## src/rtl/fetch_unit.sv

```systemverilog
// Instruction fetch stage: single outstanding memory request feeding a 2-entry
// {pc, instr} FIFO that presents instructions to the IF/ID pipeline register.
module fetch_unit #(
    parameter int             N        = 32,
    parameter logic [N-1:0]   RESET_PC = '0
) (
    input  logic         clock,
    input  logic         reset,
    input  logic         stall_id,
    input  logic         redirect,
    input  logic [N-1:0] redirect_pc,
    output logic         imem_req,
    output logic [N-1:0] imem_addr,
    input  logic         imem_ack,
    input  logic [N-1:0] imem_rdata,
    output logic [N-1:0] instr_if,
    output logic [N-1:0] pc_if,
    output logic         valid_if,
    output logic         dbg_drain
);

    typedef enum logic {FETCH, DRAIN} state_t;

    state_t       state_q, state_d;
    logic [1:0]   cnt_q, cnt_d;
    logic [N-1:0] fetch_pc_q, fetch_pc_d;
    logic         req_q, req_d;
    logic [N-1:0] addr_q, addr_d;
    logic [N-1:0] pc_q [2];
    logic [N-1:0] pc_d [2];
    logic [N-1:0] instr_q [2];
    logic [N-1:0] instr_d [2];

    logic         pop;
    logic         push;
    logic [1:0]   wr_base;
    logic [1:0]   cnt_after;

    // fetch_pc_q is the address of the next request to issue; in DRAIN it holds
    // the saved redirect target. A request only starts when the FIFO has room for
    // its response, so an ack can never arrive into a full FIFO.
    always_comb begin
        state_d    = state_q;
        cnt_d      = cnt_q;
        fetch_pc_d = fetch_pc_q;
        req_d      = req_q;
        addr_d     = addr_q;
        pc_d       = pc_q;
        instr_d    = instr_q;

        pop       = (cnt_q != 2'd0) && !stall_id && !redirect;
        push      = (state_q == FETCH) && req_q && imem_ack && !redirect;
        wr_base   = cnt_q - {1'b0, pop};
        cnt_after = cnt_q + {1'b0, push} - {1'b0, pop};

        if (redirect) begin
            cnt_d = 2'd0;
            if (req_q && !imem_ack) begin
                state_d    = DRAIN;
                fetch_pc_d = redirect_pc;
            end else begin
                state_d    = FETCH;
                req_d      = 1'b1;
                addr_d     = redirect_pc;
                fetch_pc_d = redirect_pc + N'(4);
            end
        end else if (state_q == DRAIN) begin
            if (imem_ack) begin
                state_d    = FETCH;
                req_d      = 1'b1;
                addr_d     = fetch_pc_q;
                fetch_pc_d = fetch_pc_q + N'(4);
            end
        end else begin
            if (pop) begin
                pc_d[0]    = pc_q[1];
                instr_d[0] = instr_q[1];
            end
            if (push) begin
                pc_d[wr_base[0]]    = addr_q;
                instr_d[wr_base[0]] = imem_rdata;
            end
            cnt_d = cnt_after;
            if (!req_q || imem_ack) begin
                if (cnt_after < 2'd2) begin
                    req_d      = 1'b1;
                    addr_d     = fetch_pc_q;
                    fetch_pc_d = fetch_pc_q + N'(4);
                end else begin
                    req_d = 1'b0;
                end
            end
        end
    end

    always_ff @(posedge clock) begin
        if (!reset) begin
            state_q    <= FETCH;
            cnt_q      <= 2'd0;
            fetch_pc_q <= RESET_PC;
            req_q      <= 1'b0;
            addr_q     <= RESET_PC;
            pc_q[0]    <= '0;
            pc_q[1]    <= '0;
            instr_q[0] <= '0;
            instr_q[1] <= '0;
        end else begin
            state_q    <= state_d;
            cnt_q      <= cnt_d;
            fetch_pc_q <= fetch_pc_d;
            req_q      <= req_d;
            addr_q     <= addr_d;
            pc_q       <= pc_d;
            instr_q    <= instr_d;
        end
    end

    assign imem_req  = req_q;
    assign imem_addr = addr_q;
    assign valid_if  = (cnt_q != 2'd0);
    assign pc_if     = valid_if ? pc_q[0] : '0;
    assign instr_if  = valid_if ? instr_q[0] : '0;
    assign dbg_drain = (state_q == DRAIN);

endmodule

```

## config.mk

```make
export PLATFORM = ihp-sg13g2
export DESIGN_NAME = fetch_unit
export DESIGN_NICKNAME = d
export VERILOG_FILES = /design/src/rtl/fetch_unit.sv
export SDC_FILE = /design/constraint.sdc
export NUM_CORES = 1
export LEC_CHECK = 0
export BUFFER_PORTS_ARGS = -buffer_cell sg13g2_buf_4
export CELL_PAD_IN_SITES_DETAIL_PLACEMENT = 1
export CELL_PAD_IN_SITES_GLOBAL_PLACEMENT = 1
export CORE_MARGIN = 22
export CORE_UTILIZATION = 45
export DETAILED_ROUTE_END_ITERATION = 8
export GPL_TIMING_DRIVEN = 0
export PLACE_DENSITY = 0.82
export REMOVE_ABC_BUFFERS = 1
export SLEW_MARGIN = 15
export SYNTH_ARGS = -nofsm -noshare
export SYNTH_HDL_FRONTEND = slang
export SYNTH_SLANG_ARGS = --single-unit
```

## constraint.sdc

```tcl
create_clock -name clock -period 2.6 [get_ports clock]
set_input_delay 0.26 -clock clock [delete_from_list [all_inputs] [get_ports clock]]
set_output_delay 0.26 -clock clock [all_outputs]
set_load 0.01 [all_outputs]
```

## ihp-sg13g2_excerpts/config.mk

```make
# Some lines of ihp-sg13g2/config.mk
# The design's config.mk overrides what is set with ?=.
export DONT_USE_CELLS += \
sg13g2_lgcp_1 \
sg13g2_sighold \
sg13g2_slgcp_1 \
sg13g2_dfrbp_2
export IO_PLACER_V ?= Metal2
export IO_PLACER_H ?= Metal3
export MIN_ROUTING_LAYER    ?= Metal2
export MAX_ROUTING_LAYER    ?= Metal5
```

## ihp-sg13g2_excerpts/tech.lef

```lef
# Some lines of ihp-sg13g2/lef/sg13g2_tech.lef
LAYER Metal1
  TYPE ROUTING ;
  DIRECTION HORIZONTAL ;
  PITCH 0.42 ;
  WIDTH 0.16 ;
END Metal1
LAYER Metal2
  TYPE ROUTING ;
  DIRECTION VERTICAL ;
  PITCH 0.48 ;
  WIDTH 0.20 ;
END Metal2
LAYER Metal3
  TYPE ROUTING ;
  DIRECTION HORIZONTAL ;
  PITCH 0.42 ;
  WIDTH 0.20 ;
END Metal3
LAYER Metal4
  TYPE ROUTING ;
  DIRECTION VERTICAL ;
  PITCH 0.48 ;
  WIDTH 0.20 ;
END Metal4
LAYER Metal5
  TYPE ROUTING ;
  DIRECTION HORIZONTAL ;
  PITCH 0.42 ;
  WIDTH 0.20 ;
END Metal5
# Some lines of ihp-sg13g2/lef/sg13g2_stdcell.lef
SITE CoreSite
  CLASS CORE ;
  SIZE 0.48 BY 3.78 ;
END CoreSite
```

## ihp-sg13g2_excerpts/setRC.tcl

```tcl
# Some lines of ihp-sg13g2/setRC.tcl
# kohm/um and pF/um, for estimates until the routed wires are extracted.
set_layer_rc -layer Metal2 -resistance 2.53519E-03 -capacitance 1.69121E-04
set_layer_rc -layer Metal3 -resistance 1.54329E-03 -capacitance 1.82832E-04
set_layer_rc -layer Metal4 -resistance 6.31424E-04 -capacitance 1.66454E-04
set_layer_rc -layer Metal5 -resistance 6.84051E-04 -capacitance 8.57431E-05
set_wire_rc -signal -resistance 2.07259E-03 -capacitance 1.73072E-04
set_wire_rc -clock -resistance 2.48603E-03 -capacitance 1.44812E-04
```

## ihp-sg13g2_excerpts/cells.lib

```liberty
/* An excerpt, not the whole library; the values are those that the flow read. It holds, for a
   selection of cell families, the type with the most total area after synthesis of the first run.
   Some cells of the worst setup path after synthesis of the first run are included. Delay tables
   are given for some arcs of that path, cut to the rows and columns near its slews and loads.
   Further tables are examples, with their first few index points only. Other cells, attributes and
   tables are omitted. */
/* ihp-sg13g2/lib/sg13g2_stdcell_typ_1p20V_25C.lib */
library (sg13g2_stdcell_typ_1p20V_25C) {
  delay_model : table_lookup;
  capacitive_load_unit (1,pf);
  leakage_power_unit : "1pW";
  time_unit : "1ns";
  voltage_unit : "1V";
  nom_temperature : 25;
  nom_voltage : 1.2;
  operating_conditions (sg13g2_stdcell_typ_1p20V_25C) {
    process : 1;
    temperature : 25;
    voltage : 1.2;
  }
  power_lut_template (POWER_7x7ds1) {
    variable_1 : input_transition_time;
    variable_2 : total_output_net_capacitance;
  }
  lu_table_template (TIMING_DELAY_7x7ds1) {
    variable_1 : input_net_transition;
    variable_2 : total_output_net_capacitance;
  }
  power_lut_template (passive_POWER_7x1ds1) {
    variable_1 : input_transition_time;
  }
  cell (sg13g2_a21oi_1) {
    area : 9.072;
    cell_leakage_power : 114.477;
    pin (Y) {
      direction : "output";
      function : "!((A1*A2)+B1)";
    }
    pin (A1) {
      direction : "input";
      capacitance : 0.00301392;
    }
    pin (A2) {
      direction : "input";
      capacitance : 0.00304949;
    }
    pin (B1) {
      direction : "input";
      capacitance : 0.00287829;
    }
  }
  cell (sg13g2_and3_1) {
    area : 12.7008;
    cell_leakage_power : 146.662;
    pin (X) {
      direction : "output";
      function : "(A*B*C)";
    }
    pin (A) {
      direction : "input";
      capacitance : 0.00253572;
    }
    pin (B) {
      direction : "input";
      capacitance : 0.00251441;
    }
    pin (C) {
      direction : "input";
      capacitance : 0.00252248;
    }
  }
  cell (sg13g2_and4_1) {
    area : 14.5152;
    pin (X) {
      direction : "output";
      function : "(A*B*C*D)";
      timing () {
        related_pin : "C";
        timing_sense : positive_unate;
        timing_type : combinational;
        cell_rise (TIMING_DELAY_7x7ds1) {
          index_1 ("0.0186, 0.0966, 0.174");
          index_2 ("0.001, 0.0234");
          values ( \
            "0.135677, 0.218892", \
            "0.163985, 0.247489", \
            "0.185561, 0.270213" \
          );
        }
      }
    }
    pin (A) {
      direction : "input";
      capacitance : 0.00236977;
    }
    pin (B) {
      direction : "input";
      capacitance : 0.00249579;
    }
    pin (C) {
      direction : "input";
      capacitance : 0.00249119;
    }
    pin (D) {
      direction : "input";
      capacitance : 0.00249915;
    }
  }
  cell (sg13g2_buf_4) {
    area : 14.5152;
    pin (X) {
      direction : "output";
      function : "A";
      timing () {
        related_pin : "A";
        timing_sense : positive_unate;
        timing_type : combinational;
        cell_rise (TIMING_DELAY_7x7ds1) {
          index_1 ("0.0186, 0.0966");
          index_2 ("0.001, 0.0936");
          values ( \
            "0.0708627, 0.146472", \
            "0.112562, 0.189354" \
          );
        }
      }
    }
    pin (A) {
      direction : "input";
      capacitance : 0.00370215;
    }
  }
  cell (sg13g2_dfrbpq_1) {
    area : 48.9888;
    cell_leakage_power : 510.516;
    pin (Q) {
      direction : "output";
      function : "IQ";
    }
    pin (CLK) {
      direction : "input";
      capacitance : 0.00276968;
      internal_power () {
        rise_power (passive_POWER_7x1ds1) {
          index_1 ("0.0186, 0.0966, 0.174");
          values ( \
            "0.0110468, 0.0106605, 0.0106869" \
          );
        }
      }
    }
    pin (D) {
      direction : "input";
      capacitance : 0.00141962;
    }
    pin (RESET_B) {
      direction : "input";
      capacitance : 0.00508666;
    }
    ff (IQ,IQN) {
      clear : "RESET_B'";
      clocked_on : "CLK";
      next_state : "D";
    }
  }
  cell (sg13g2_nand2_1) {
    area : 7.2576;
    cell_leakage_power : 81.2456;
    pin (Y) {
      direction : "output";
      function : "!(A*B)";
      internal_power () {
        related_pin : "B";
        rise_power (POWER_7x7ds1) {
          index_1 ("0.0186, 0.0966, 0.174");
          index_2 ("0.001, 0.0234");
          values ( \
            "0.00191815, 0.00206323", \
            "0.00176814, 0.00192937", \
            "0.00188254, 0.00186873" \
          );
        }
      }
    }
    pin (A) {
      direction : "input";
      capacitance : 0.00288593;
    }
    pin (B) {
      direction : "input";
      capacitance : 0.00297812;
    }
  }
  cell (sg13g2_nand3b_1) {
    area : 12.7008;
    pin (Y) {
      direction : "output";
      function : "!(!A_N*B*C)";
      timing () {
        related_pin : "B";
        timing_sense : negative_unate;
        timing_type : combinational;
        cell_rise (TIMING_DELAY_7x7ds1) {
          index_1 ("0.0186, 0.0966, 0.174, 0.3294");
          index_2 ("0.001, 0.0234, 0.039");
          values ( \
            "0.0291764, 0.0932452, 0.136665", \
            "0.0570372, 0.136611, 0.18119", \
            "0.0722879, 0.171515, 0.220624", \
            "0.0925, 0.226642, 0.287743" \
          );
        }
      }
    }
    pin (A_N) {
      direction : "input";
      capacitance : 0.00222256;
    }
    pin (B) {
      direction : "input";
      capacitance : 0.00297309;
    }
    pin (C) {
      direction : "input";
      capacitance : 0.00298984;
    }
  }
  cell (sg13g2_nand4_1) {
    area : 10.8864;
    pin (Y) {
      direction : "output";
      function : "!(A*B*C*D)";
      timing () {
        related_pin : "D";
        timing_sense : negative_unate;
        timing_type : combinational;
        cell_fall (TIMING_DELAY_7x7ds1) {
          index_1 ("0.0186, 0.0966, 0.174, 0.3294");
          index_2 ("0.001, 0.0234");
          values ( \
            "0.0829563, 0.26089", \
            "0.108794, 0.289985", \
            "0.1265, 0.313436", \
            "0.15249, 0.354015" \
          );
        }
      }
    }
    pin (A) {
      direction : "input";
      capacitance : 0.00287103;
    }
    pin (B) {
      direction : "input";
      capacitance : 0.00301034;
    }
    pin (C) {
      direction : "input";
      capacitance : 0.00302907;
    }
    pin (D) {
      direction : "input";
      capacitance : 0.00299934;
    }
  }
  cell (sg13g2_nor3_1) {
    area : 9.072;
    cell_leakage_power : 95.0841;
    pin (Y) {
      direction : "output";
      function : "!(A+B+C)";
    }
    pin (A) {
      direction : "input";
      capacitance : 0.00301098;
    }
    pin (B) {
      direction : "input";
      capacitance : 0.00302226;
    }
    pin (C) {
      direction : "input";
      capacitance : 0.00289876;
    }
  }
  cell (sg13g2_nor4_2) {
    area : 21.7728;
    pin (Y) {
      direction : "output";
      function : "!(A+B+C+D)";
      timing () {
        related_pin : "B";
        timing_sense : negative_unate;
        timing_type : combinational;
        cell_rise (TIMING_DELAY_7x7ds1) {
          index_1 ("0.0966, 0.174, 0.3294");
          index_2 ("0.001, 0.0468, 0.078");
          values ( \
            "0.131772, 0.407908, 0.592791", \
            "0.148284, 0.429142, 0.614416", \
            "0.171035, 0.469407, 0.655678" \
          );
        }
      }
    }
    pin (A) {
      direction : "input";
      capacitance : 0.00575888;
    }
    pin (B) {
      direction : "input";
      capacitance : 0.00571716;
    }
    pin (C) {
      direction : "input";
      capacitance : 0.00567206;
    }
    pin (D) {
      direction : "input";
      capacitance : 0.00553397;
    }
  }
}
```

# Word-level counts from Yosys, hierarchy flattened

Index checks and enable logic that the tools add are counted.

Add/sub/neg operators: 5
$lt $le $gt $ge: 3
Equal/unequal tests: 2
Multiplexer cells: 36
Bitwise gates (word level): 4
Reductions and logical operators: 21

Operator list:

| cell                                                                  | number |
|---|---|
| 32-bit two-way mux                                                    | 21 |
| 64-bit bitwise mux                                                    | 2 |
| 64-bit two-way mux                                                    | 2 |
| 32-bit by 3-bit adder with 32-bit output (second input constant)      | 2 |
| 32-bit demux with 1-bit select                                        | 1 |
| 1-bit two-way mux                                                     | 10 |
| 3-bit AND reduction                                                   | 3 |
| 1-bit logical AND                                                     | 7 |
| 3-bit nonzero test                                                    | 2 |
| 1-bit logical NOT                                                     | 4 |
| 4-bit AND reduction                                                   | 1 |
| 3-bit != test (second input constant)                                 | 1 |
| 1-bit inverter                                                        | 3 |
| 2-bit by 1-bit adder with 2-bit output                                | 1 |
| 2-bit >= comparator (second input constant)                           | 1 |
| 2-bit by 1-bit < comparator with 1-bit output (second input constant) | 1 |
| 2-bit < comparator (second input constant)                            | 1 |
| 2-bit != test (second input constant)                                 | 1 |
| 1-bit inverter with 2-bit output                                      | 1 |
| 2-bit AND reduction                                                   | 1 |
| 2-bit nonzero test                                                    | 1 |
| 2-bit OR reduction                                                    | 1 |
| 2-bit by 1-bit subtractor with 2-bit output                           | 1 |
| 1-bit logical OR                                                      | 1 |
| 1-bit subtractor                                                      | 1 |

Register bits: 196
Word-level logic and storage cells: 80

# Logic depth before layout (Yosys ltp)

Gate-level depths: netlist of the first run.

Word-level depth: 11
Mapped depth: 11

# Worst setup path after synthesis of the first run

Ideal clock, no wire load.

Kind: input -> register
Start point: in redirect_pc[18]
End point: reg fetch_pc_q[31]
Arrival time: 1.343 ns
Data required time: 2.480 ns
Slack: 1.137 ns
Stages on the path: 8
Buffers on the path: 2
Cell sequence: buf_4 -> and4_1 -> buf_2 -> nand4_1 -> nor4_2 -> nand4_1 -> nand3b_1 -> and4_1

Longest elaborated chain between the ends: 3

RTL lines:

| what                                     | line | source |
|---|---|---|
| from (decl)                              | 11   | `input logic [N-1:0] redirect_pc,` |
| 32-bit by 3-bit adder with 32-bit output | 65   | `fetch_pc_d = redirect_pc + N'(4);` |
| 32-bit two-way mux                       | 58   | `if (req_q && !imem_ack) begin` |
| 32-bit two-way mux                       | 56   | `if (redirect) begin` |
| to (signal assigned)                     | 110  | `fetch_pc_q <= fetch_pc_d;` |
| to (decl)                                | 26   | `logic [N-1:0] fetch_pc_q, fetch_pc_d;` |

No other way between the ends.
A chain may end at the register's enable or synchronous reset.

# Worst setup path after layout of the first run

Start point: in redirect
End point: reg instr_q[38] (netlist bit)

Longest elaborated chain between the ends: 10

RTL lines:

| what                                                                                                              | line   | source |
|---|---|---|
| from (decl)                                                                                                       | 10     | `input logic redirect,` |
| 1-bit logical NOT                                                                                                 | 51, 52 |  |
| 1-bit logical AND                                                                                                 | 51     | `pop = (cnt_q != 2'd0) && !stall_id && !redirect;` |
| 1-bit subtractor                                                                                                  | 53     | `wr_base = cnt_q - {1'b0, pop};` |
| 1-bit inverter with 2-bit output (not written as such)                                                            | 81     | `instr_d[wr_base[0]] = imem_rdata;` |
| 2-bit >= comparator (not written as such) / 2-bit by 1-bit < comparator with 1-bit output (equally long branches) | 81     |  |
| 1-bit logical AND (not written as such)                                                                           | 81     |  |
| 32-bit two-way mux (not written as such)                                                                          | 81     |  |
| 32-bit demux with 1-bit select                                                                                    | 81     |  |
| 64-bit bitwise mux                                                                                                | 81     |  |
| 64-bit two-way mux                                                                                                | 79     | `if (push) begin` |
| to (signal assigned)                                                                                              | 114    | `instr_q <= instr_d;` |
| to (decl)                                                                                                         | 31     | `logic [N-1:0] instr_q [2];` |

Parallel ways exist; a longest one is shown, timed or not. The select of a mux whose other input is x is not followed.

# The excerpt's cells in the synthesized netlist of the first run

Cells by type:

| cell                          | number | area (µm²) |
|---|---|---|
| dfrbpq_1                      | 196    | 9,601.8 |
| nand2_1                       | 173    | 1,255.6 |
| a21oi_1                       | 129    | 1,170.3 |
| and3_1                        | 72     | 914.5 |
| nor3_1                        | 99     | 898.1 |
| nand4_1                       | 23     | 250.4 |
| nor4_2                        | 6      | 130.6 |
| and4_1                        | 8      | 116.1 |
| buf_4                         | 6      | 87.1 |
| nand3b_1                      | 5      | 63.5 |
| types not in the excerpt (23) | 667    | 6,203.1 |
| total                         | 1,384  | 20,691.0 |

# Cell delays on the worst setup path before layout of the first run

Ideal clock, no wire load.

Kind: input -> register
Arrival at the input port: 0.2600 ns

Arc by arc:

| cell     | pins   | transitions  | input transition (ns) | fanout | load (pF) | cell delay (ns) | arrival at the output (ns) |
|---|---|---|---|---|---|---|---|
| buf_4    | A -> X | rise -> rise | 0.0000                | 7      | 0.0224    | 0.0783          | 0.3383 |
| and4_1   | D -> X | rise -> rise | 0.0388                | 1      | 0.0027    | 0.1531          | 0.4914 |
| buf_2    | A -> X | rise -> rise | 0.0376                | 5      | 0.0145    | 0.0859          | 0.5773 |
| nand4_1  | D -> Y | rise -> fall | 0.0418                | 1      | 0.0057    | 0.1285          | 0.7058 |
| nor4_2   | B -> Y | fall -> rise | 0.1010                | 6      | 0.0206    | 0.2512          | 0.9569 |
| nand4_1  | D -> Y | rise -> fall | 0.2441                | 2      | 0.0051    | 0.1738          | 1.1307 |
| nand3b_1 | B -> Y | fall -> rise | 0.1070                | 1      | 0.0025    | 0.0647          | 1.1954 |
| and4_1   | C -> X | rise -> rise | 0.0470                | 1      | 0.0014    | 0.1475          | 1.3429 |

Arrival time: 1.3429 ns
Data required time: 2.4796 ns
Slack: 1.1367 ns

==> results_dict.tcl, run 1 <==
set metrics [dict create \
    critical_path_required_ns 2.83 \
    period_share_pct 96.3 \
    taps 0 \
    routed.top_layer "Metal4" \
    synth_cell_types 33 \
    layout_common_cells "196 x dfrbpq_1, 196 x tiehi, 173 x nand2_1, 167 x buf_4, 165 x buf_1" \
    cp_max_fo 8 \
    start_util_pct 45.7 \
    synth_area_per_cell_um2 15.0 \
    num_io_pins 168 \
    drtPass1Iterations 5 \
    hold_path_class "input pin to flop" \
    avgViaCountPerCell 5.84 \
    synth_area_um2 20700 \
    dr_wl_metal4_mm 1.14 \
    power_per_cell_area_nw_per_um2 292 \
    finalHoldViolations 0 \
    drt_iter0_drc 527 \
    cts.clk_slew.worst_paths_ns 0.03 \
    fin_crit_ns 2.50 \
    reg2reg_slack_ns 0.27 \
    die_y_um 258 \
    crit_chain "buf_4, buf_1, buf_1, buf_1, nor2_1, buf_1, nand3b_1, nand3_1, buf_2, a21oi_2, buf_1, buf_1, buf_1, nor2_1, nor3_1" \
    cts_max_level 5 \
    wire_per_inst_um 29.6 \
    p_total_mw 7.64 \
    failed_checks "fanout limit" \
    setup_viol 0 \
    ys_warn_count 1 \
    clk_latency_ns 0.38 \
    ys_ff_latch 196 \
    max_stage_delay_ns 0.22 \
    critPathKind "input pin to flop" \
    status "finished, violations left" \
    setup.worst_path.end_class "flop" \
    areaGrowthSynthToFinish_pct 26.4 \
    rows 56 \
    critical_path_buf_inv_count 9 \
    max_freq_mhz 400 \
    fanout_violations 1 \
    fin_worst_skew_ns 0.00908 \
    drt-total-wl_mm 54.3 \
    slew_headroom_pct 82.5 \
    ys_seq_area_share_pct 46.4 \
    grt_max_degree 17 \
    clockBufferDepth 3 \
    port_buffers 167 \
    grt-ovfl-total 0 \
    wl_metal2_mm 29.0 \
    whs_ns 0.0560 \
    crit_end "instr_q[38]$_SDFFE_PN0P_" \
    route.metal3.wl_mm 24.2 \
    startpoint_type "input pin" \
    critical_path.slowest_cell "buf_1" \
    numClockSinks 196 \
    post-dp-hpwl_mm 42.2 \
    critical-path-top-delay-family "buffers and inverters" \
    grt_first_pass_wirelength_mm 83.4 \
    antenna_left 0 \
    startpoint "redirect" \
    drc 0 \
    cts_root_buffer "buf_8" \
    synth_top_area_share_pct 46.4 \
    vias 10700 \
    power.leakage_nw 1150 \
    cp.depth 15 \
    rr_startpoint "cnt_q[1]$_SDFFE_PP0N_" \
    drv_slew 0 \
    antenna_found_initial 0 \
    r2r_end "instr_q[38]$_SDFFE_PN0P_" \
    worstMarginPinSlew_ns 0.439 \
    maxCapViolCount 0 \
    netlist.top_cell.by_area "dfrbpq_1" \
    critPathArrivalTime_ns 2.73 \
    ff2ff_path_depth 12 \
    yosys-top-cells-area "dfrbpq_1 46%, nand2_1 6.1%, a21oi_1 5.7%, nand3_1 4.5%, and3_1 4.4%" \
    fin_util_pct 57.7 \
    holdBufCountCts 0 \
    grtUsageTotal_pct 10.8 \
    die_width_um 258 \
    cts_buffers 49 \
    postSynthCellCount 1384 \
    place_congestion 0.508 \
    core-area_um2 45300 \
    grt_pass1_vias 11500 \
    ir_worst_vdd_mv 8.05 \
    antennaDiodeCount 0 \
    die-area_um2 66800 \
    nets 1903 \
    cpMostUsedCell "buf_1" \
    cts_tree "done" \
    drive_gt1_share_pct 12.5 \
]
-- per-layer routing --
metal	vias to the layer above	GRT usage, %
Metal5	-	0
Metal3	167	16.9
Metal4	0	0.0594
Metal2	5000	27.3
Metal1	5563	-
-- kinds of logic (layout without fill, tap and decap cells) --
logic type,count (synthesis),in the layout,share of synthesized area [%]
xor gates and xnor gates,32,32,2.24
DFF,196,196,46.4
muxes,19,19,1.67
other,1,196,0.0351
and+or+nand+nor,807,807,35.3
buffers and inverters,144,401,5.87
AOI/OAI and AO/OA,185,185,8.51
-- area by class of cell --
type / count / area [um2]
fill: 3129 / 19200
multi-input combinational: 1043 / 9870
sequential: 196 / 9600
timing repair buffer: 336 / 3660
clock buffer: 49 / 1500
tie: 196 / 1420
inverter: 12 / 65.3
clock inverter: 4 / 21.8
-- sequential cells by signal, indices dropped and copies added, names as in the netlist --
| register | cells |
|---|---|
| cnt_q | 2 |
| dbg_drain | 1 |
| fetch_pc_q | 32 |
| imem_addr | 32 |
| imem_req | 1 |
| instr_q | 64 |
| pc_q | 64 |
-- how the worst min path moves through the flow --
stage | startpoint | endpoint | slack [ns] | depth (start not counted)
3_5_place_dp | instr_q[12]$_SDFFE_PN0P_ | instr_q[12]$_SDFFE_PN0P_ | 0.30 | 2
6_report | imem_rdata[10] | instr_q[10]$_SDFFE_PN0P_ | 0.06 | 3
5_1_grt | imem_rdata[28] | instr_q[28]$_SDFFE_PN0P_ | 0.02 | 3
4_1_cts | imem_rdata[29] | instr_q[29]$_SDFFE_PN0P_ | 0.02 | 3
2_1_floorplan | instr_q[0]$_SDFFE_PN0P_ | instr_q[0]$_SDFFE_PN0P_ | 0.28 | 2
3_3_place_gp | instr_q[26]$_SDFFE_PN0P_ | instr_q[26]$_SDFFE_PN0P_ | 0.29 | 2
-- through the flow --
| stage | std cells | cell area (um2) | TNS [ns] | worst slack [ns] |
|---|---|---|---|---|
| 2_1_floorplan | 1447 | 21000 | -128.84 | -1.31 |
| 3_3_place_gp | 1614 | 23400 | -587.01 | -5.23 |
| 3_5_place_dp | 1781 | 24600 | -20.58 | -0.598 |
| 4_1_cts | 1832 | 26100 | 0 | 0.0507 |
| 5_1_grt | 1836 | 26100 | -0.0163 | -0.00912 |
| 6_report | 1836 | 26100 | 0 | 0.0973 |
-- power breakdown --
part	internal (mW)	total, mW	switching (mW)
registers	4.21	4.28	0.0663
clock network	1.83	2.83	0.991
logic	0.227	0.536	0.309
total	6.27	7.64	1.37
-- worst reg2reg max path: cells and delay by family (launching register included) --
| family | cells | stage delay, ns |
|---|---|---|
| buffers and inverters | 7 | 1.30 |
| AND/OR/NAND/NOR | 4 | 0.44 |
| AO/OA/AOI/OAI | 1 | 0.16 |
| flip-flops | 1 | 0.29 |
-- cell usage after synthesis, drive strengths merged --
master,instances
nor2,106
nand3b,5
nor4,14
nand2b,86
or2,6
nor3,100
and3,72
inv,12
buf,132
tiehi,1
a22oi,10
or4,1
mux2,19
nand3,103
dfrbpq,196
or3,4
xor2,7
a221oi,5
a21oi,130
nor2b,15
a21o,9
xnor2,25
o21ai,31
nand2,173
and4,8
nand4,23
and2,91
-- what timing repair did --
action                     CTS  global route
gates resized for setup      3             2
setup endpoints to repair   15            24
setup buffers                0             4
pin swaps                    0             1
(Power assumes the default switching activity.)
==> inputs of run 2 (changes only) <==
--- a/config.mk
+++ b/config.mk
@@ -13,6 +13,7 @@
 export DETAILED_ROUTE_END_ITERATION = 8
 export GPL_TIMING_DRIVEN = 0
 export PLACE_DENSITY = 0.82
+export RECOVER_POWER = 25
 export REMOVE_ABC_BUFFERS = 1
 export SLEW_MARGIN = 15
 export SYNTH_ARGS = -nofsm -noshare
==> run 2 against run 1 <==
The flow still finishes with violations (fanout limit). First-iteration DRC count rose by 2.7%. Highest routed layer is now Metal5. Design area decreased by 0.94%. Wire length up 0.17%. Non-clock buffer count is the same. Sequential power hardly changed. Core utilization is 0.54 points lower. Sequential cell count is the same. Clock skew about the same. Fmax grew 1.1%.
==> results_dict.tcl, run 2 (synthesis results as in run 1) <==
set metrics [dict create \
    clockBufferDepth 3 \
    wire_per_inst_um 29.6 \
    cp_max_fo 8 \
    r2r_end "instr_q[38]$_SDFFE_PN0P_" \
    die_width_um 258 \
    critPathArrivalTime_ns 2.71 \
    cts_max_level 5 \
    taps 0 \
    nets 1903 \
    drt_iter0_drc 541 \
    start_util_pct 45.7 \
    die-area_um2 66800 \
    vias 10800 \
    drc 0 \
    layout_common_cells "196 x dfrbpq_1, 196 x tiehi, 195 x buf_1, 173 x nand2_1, 128 x a21oi_1" \
    grt-ovfl-total 0 \
    avgViaCountPerCell 5.88 \
    largestRegisters "instr_q: 64 flops, pc_q: 64 flops" \
    place_congestion 0.508 \
    setup_viol 0 \
    startpoint "redirect" \
    crit_end "instr_q[38]$_SDFFE_PN0P_" \
    power.leakage_nw 1160 \
    ff2ff_path_depth 12 \
    cts_buffers 49 \
    critical_path_required_ns 2.84 \
    slew_headroom_pct 68.9 \
    core-area_um2 45300 \
    post_dp_cell_area_um2 24600 \
    power_per_cell_area_nw_per_um2 294 \
    drt-total-wl_mm 54.4 \
    ir_worst_vdd_mv 8.14 \
    placedCellCount 1781 \
    reg2reg_slack_ns 0.21 \
    rr_startpoint "cnt_q[1]$_SDFFE_PP0N_" \
    period_share_pct 95.2 \
    areaGrowthSynthToFinish_pct 25.2 \
    startpoint_type "input pin" \
    clk_latency_ns 0.38 \
    status "finished, violations left" \
    antenna_left 0 \
    numClockSinks 196 \
    finalInstanceArea_um2 25900 \
    grtUsageTotal_pct 10.8 \
    drtPass1Iterations 6 \
    die_y_um 258 \
    setup.worst_path.end_class "flop" \
    maxCapViolCount 0 \
    max_freq_mhz 404 \
    holdBufCountCts 0 \
    antenna_found_initial 0 \
    cts_root_buffer "buf_8" \
    num_io_pins 168 \
    failed_checks "fanout limit" \
    cts_tree "done" \
    antennaDiodeCount 0 \
    drv_slew 0 \
    whs_ns 0.0538 \
    port_buffers 167 \
    cts.clk_slew.worst_paths_ns 0.03 \
    fin_worst_skew_ns 0.00882 \
    fanout_violations 1 \
    p_total_mw 7.62 \
    worstMarginPinSlew_ns 0.780 \
    critPathKind "input pin to flop" \
    post-dp-hpwl_mm 42.2 \
    rows 56 \
    finalHoldViolations 0 \
    fin_crit_ns 2.47 \
    final_cells 1836 \
    fin_util_pct 57.2 \
    grt_pass1_vias 11500 \
    drive_gt1_share_pct 9.53 \
    hold_path_class "input pin to flop" \
    grt_first_pass_wirelength_mm 83.4 \
    grt_max_degree 17 \
]
run 2: cell types whose count changed in the layout (fill, tap and decap cells not counted), sizes merged:
| cell | previous run | this run |
|---|---|---|
| buf | 385 | 364 |
| dlygate4sd2 | 0 | 21 |
run 2: how the worst min path moves through the flow:
stage | start | to | slack [ns] | depth (start not counted)
floorplan | instr_q[0]$_SDFFE_PN0P_ | instr_q[0]$_SDFFE_PN0P_ | 0.28 | 2
global placement | instr_q[26]$_SDFFE_PN0P_ | instr_q[26]$_SDFFE_PN0P_ | 0.29 | 2
detailed placement | instr_q[12]$_SDFFE_PN0P_ | instr_q[12]$_SDFFE_PN0P_ | 0.30 | 2
CTS | imem_rdata[29] | instr_q[29]$_SDFFE_PN0P_ | 0.02 | 3
global route | imem_rdata[28] | instr_q[28]$_SDFFE_PN0P_ | 0.02 | 3
finish | imem_rdata[10] | instr_q[10]$_SDFFE_PN0P_ | 0.05 | 3
run 2: stage by stage:
stage	setup TNS [ns]	setup WS (ns)
2_1_floorplan	-128.84	-1.31
3_3_place_gp	-587.01	-5.23
3_5_place_dp	-20.58	-0.598
4_1_cts	0	0.0507
5_1_grt	-0.0163	-0.00912
6_report	0	0.125
run 2: layout make-up:
class / count / area (um2)
tie: 196 / 1420
sequential: 196 / 9600
clock inverter: 4 / 21.8
timing repair buffer: 336 / 3450
inverter: 12 / 65.3
multi-input combinational: 1043 / 9840
clock buffer: 49 / 1500
fill: 3155 / 19400
run 2: repair_timing:
item                                    CTS  global route
hold endpoints to repair                  0             0
resized for setup                         3             2
gates cloned                              0             0
pin swaps                                 0             1
setup buffers                             0             4
endpoints found under the setup margin   15            24
run 2: power by group:
group / internal, mW / switching [mW]
Combinational: 0.209 / 0.308
Sequential: 4.21 / 0.0643
Clock: 1.83 / 0.995
Total: 6.25 / 1.37
run 2: critical path, stage by stage:
cell and delay [ns]:
buf_4 0.06, buf_1 0.18, buf_1 0.19, buf_1 0.21
nor2_1 0.13, buf_1 0.18, nand3b_1 0.11, nand3_1 0.18
buf_2 0.21, a21oi_2 0.18, buf_1 0.20, buf_1 0.21
buf_1 0.21, nor2_1 0.06, nor3_1 0.12
run 2: per-layer routing:
layer   vias up  part of all wire (%)  global-route usage, %  wire (um)
Metal5        -                 0.022                      0         12
Metal4        2                   2.2                 0.0594       1190
Metal3      175                    45                   16.9      24200
Metal2     5064                    53                   27.3      29000
Metal1     5556                     -                      -          -
==> inputs of run 3 (changes only) <==
--- a/config.mk
+++ b/config.mk
@@ -11,9 +11,10 @@
 export CORE_MARGIN = 22
 export CORE_UTILIZATION = 45
 export DETAILED_ROUTE_END_ITERATION = 8
+export GPL_ROUTABILITY_DRIVEN = 0
 export GPL_TIMING_DRIVEN = 0
 export PLACE_DENSITY = 0.82
-export RECOVER_POWER = 25
+export RECOVER_POWER = 50
 export REMOVE_ABC_BUFFERS = 1
 export SLEW_MARGIN = 15
 export SYNTH_ARGS = -nofsm -noshare
==> run 3 against run 2 <==
Critical endpoint unchanged. Critical path type unchanged. Fmax is 0.15% lower. Count of clock-buffer cells in the layout stayed put. Global-route usage unchanged. The flow still finishes with violations (fanout limit). Worst setup slack worse by 0.0037 ns. Register-to-register slack hardly changed. Wire length is essentially flat.
==> results_dict.tcl, run 3 (synthesis results as in run 1) <==
set metrics [dict create \
    status "finished, violations left" \
    failed_checks "fanout limit" \
    layout.cells.most_common "buf_1" \
    wire_per_inst_um 29.6 \
    drive_gt1_share_pct 8.61 \
    crit_end "instr_q[38]$_SDFFE_PN0P_" \
    crit_chain "buf_4, buf_1, buf_1, buf_1, nor2_1, buf_1, nand3b_1, nand3_1, buf_2, a21oi_2, buf_1, buf_1, buf_1, nor2_1, nor3_1" \
    power.leakage_nw 1160 \
    clockBufferDepth 3 \
    cts.clk_slew.worst_paths_ns 0.03 \
    avgViaCountPerCell 5.87 \
    cp.depth 15 \
    grt-ovfl-total 0 \
    critical-path-top-delay-family "buffers and inverters" \
    die_width_um 258 \
    numClockSinks 196 \
    grtUsageTotal_pct 10.8 \
    cts_root_buffer "buf_8" \
    placedCellCount 1781 \
    antenna_found_initial 0 \
    fanout_violations 1 \
    cts_buffers 49 \
    die-area_um2 66800 \
    layout_common_cells "201 x buf_1, 196 x dfrbpq_1, 196 x tiehi, 173 x nand2_1, 128 x a21oi_1" \
    drt-total-wl_mm 54.4 \
    antennaDiodeCount 0 \
    critical_path_buf_inv_count 9 \
    fin_worst_skew_ns 0.00882 \
    place_ws_ns -0.598 \
    grt_first_pass_wirelength_mm 83.4 \
    start_util_pct 45.7 \
    cp_max_fo 8 \
    post-dp-hpwl_mm 42.2 \
    final_cells 1836 \
    critPathKind "input pin to flop" \
    startpoint "redirect" \
    drtPass1Iterations 4 \
    finalHoldViolations 0 \
    startpoint_type "input pin" \
    r2r_end "instr_q[38]$_SDFFE_PN0P_" \
    period_share_pct 95.3 \
    cpMostUsedCell "buf_1" \
    fin_ws_ns 0.121 \
    cts_tree "done" \
    critical_path_required_ns 2.83 \
    fin_crit_ns 2.48 \
    grt_pass1_vias 11500 \
    worstMarginPinSlew_ns 0.797 \
    setup.worst_path.end_class "flop" \
    rr_startpoint "cnt_q[1]$_SDFFE_PP0N_" \
    clk_latency_ns 0.38 \
    drt_iter0_drc 525 \
    setup_viol 0 \
    rows 56 \
    ir_worst_vdd_mv 8.11 \
    drc 0 \
    areaGrowthSynthToFinish_pct 24.9 \
    critPathArrivalTime_ns 2.71 \
    slew_headroom_pct 68.2 \
    cts_max_level 5 \
    die_y_um 258 \
    nets 1903 \
    finalInstanceArea_um2 25900 \
    grt_max_degree 17 \
    reg2reg_slack_ns 0.22 \
    antenna_left 0 \
    core-area_um2 45300 \
    max_stage_delay_ns 0.22 \
    vias 10800 \
    power_per_cell_area_nw_per_um2 295 \
    ff2ff_path_depth 12 \
    drv_slew 0 \
    post_dp_cell_area_um2 24600 \
    port_buffers 167 \
    maxCapViolCount 0 \
    max_freq_mhz 403 \
    hold_path_class "input pin to flop" \
    taps 0 \
    num_io_pins 168 \
    largestRegisters "instr_q: 64 flops, pc_q: 64 flops" \
    p_total_mw 7.63 \
    critical_path.slowest_cell "buf_2" \
]
[run 3: repair_timing]
action | in CTS | in global routing
pin swaps | 0 | 1
setup endpoints to repair | 15 | 24
gates resized for setup | 3 | 2
hold buffers | 0 | 0
setup buffers | 0 | 4
[run 3: per-layer routing]
metal | global-route usage, % | vias up | wire length, um
Metal2 | 27.3 | 5057 | 28800
Metal1 | - | 5556 | -
Metal5 | 0 | - | 0
Metal4 | 0.0594 | 0 | 1280
Metal3 | 16.9 | 173 | 24300
[run 3: report_power, final]
group | internal (mW) | switching, mW | total [mW]
clock network | 1.83 | 0.997 | 2.83
registers | 4.21 | 0.0645 | 4.28
logic | 0.209 | 0.308 | 0.517
[run 3: cell type report]
class | count | area (um2)
Sequential cell | 196 | 9600
Clock buffer | 49 | 1500
Inverter | 12 | 65.3
Clock inverter | 4 | 21.8
Fill cell | 3157 | 19500
Tie cell | 196 | 1420
Timing Repair Buffer | 336 | 3400
Multi-Input combinational cell | 1043 | 9830
[run 3: worst min-delay path by stage]
stage / start / endpoint / slack, ns / depth (start not counted)
after CTS: imem_rdata[29] / instr_q[29]$_SDFFE_PN0P_ / 0.02 / 3
final: imem_rdata[29] / instr_q[29]$_SDFFE_PN0P_ / 0.05 / 3
after global routing: imem_rdata[28] / instr_q[28]$_SDFFE_PN0P_ / 0.02 / 3
after floorplan: instr_q[0]$_SDFFE_PN0P_ / instr_q[0]$_SDFFE_PN0P_ / 0.28 / 2
after global placement: instr_q[26]$_SDFFE_PN0P_ / instr_q[26]$_SDFFE_PN0P_ / 0.29 / 2
after detailed placement: instr_q[12]$_SDFFE_PN0P_ / instr_q[12]$_SDFFE_PN0P_ / 0.30 / 2
[run 3: stage by stage]
step | hold slack [ns] | utilization [%] | TNS, ns
detailed placement | 0.297 | 54.3 | -20.58
global route | 0.0244 | 57.0 | -0.0163
CTS | 0.0193 | 57.6 | 0
floorplan | 0.284 | - | -128.84
finish | 0.0542 | 57.0 | 0
global placement | 0.293 | 51.6 | -587.01
[run 3: tightest hold or removal path: cells and delay by family]
family | cells | cell delay, ns
compound gates | 1 | 0.05
buf+inv | 1 | 0.06
simple gates | 1 | 0.03
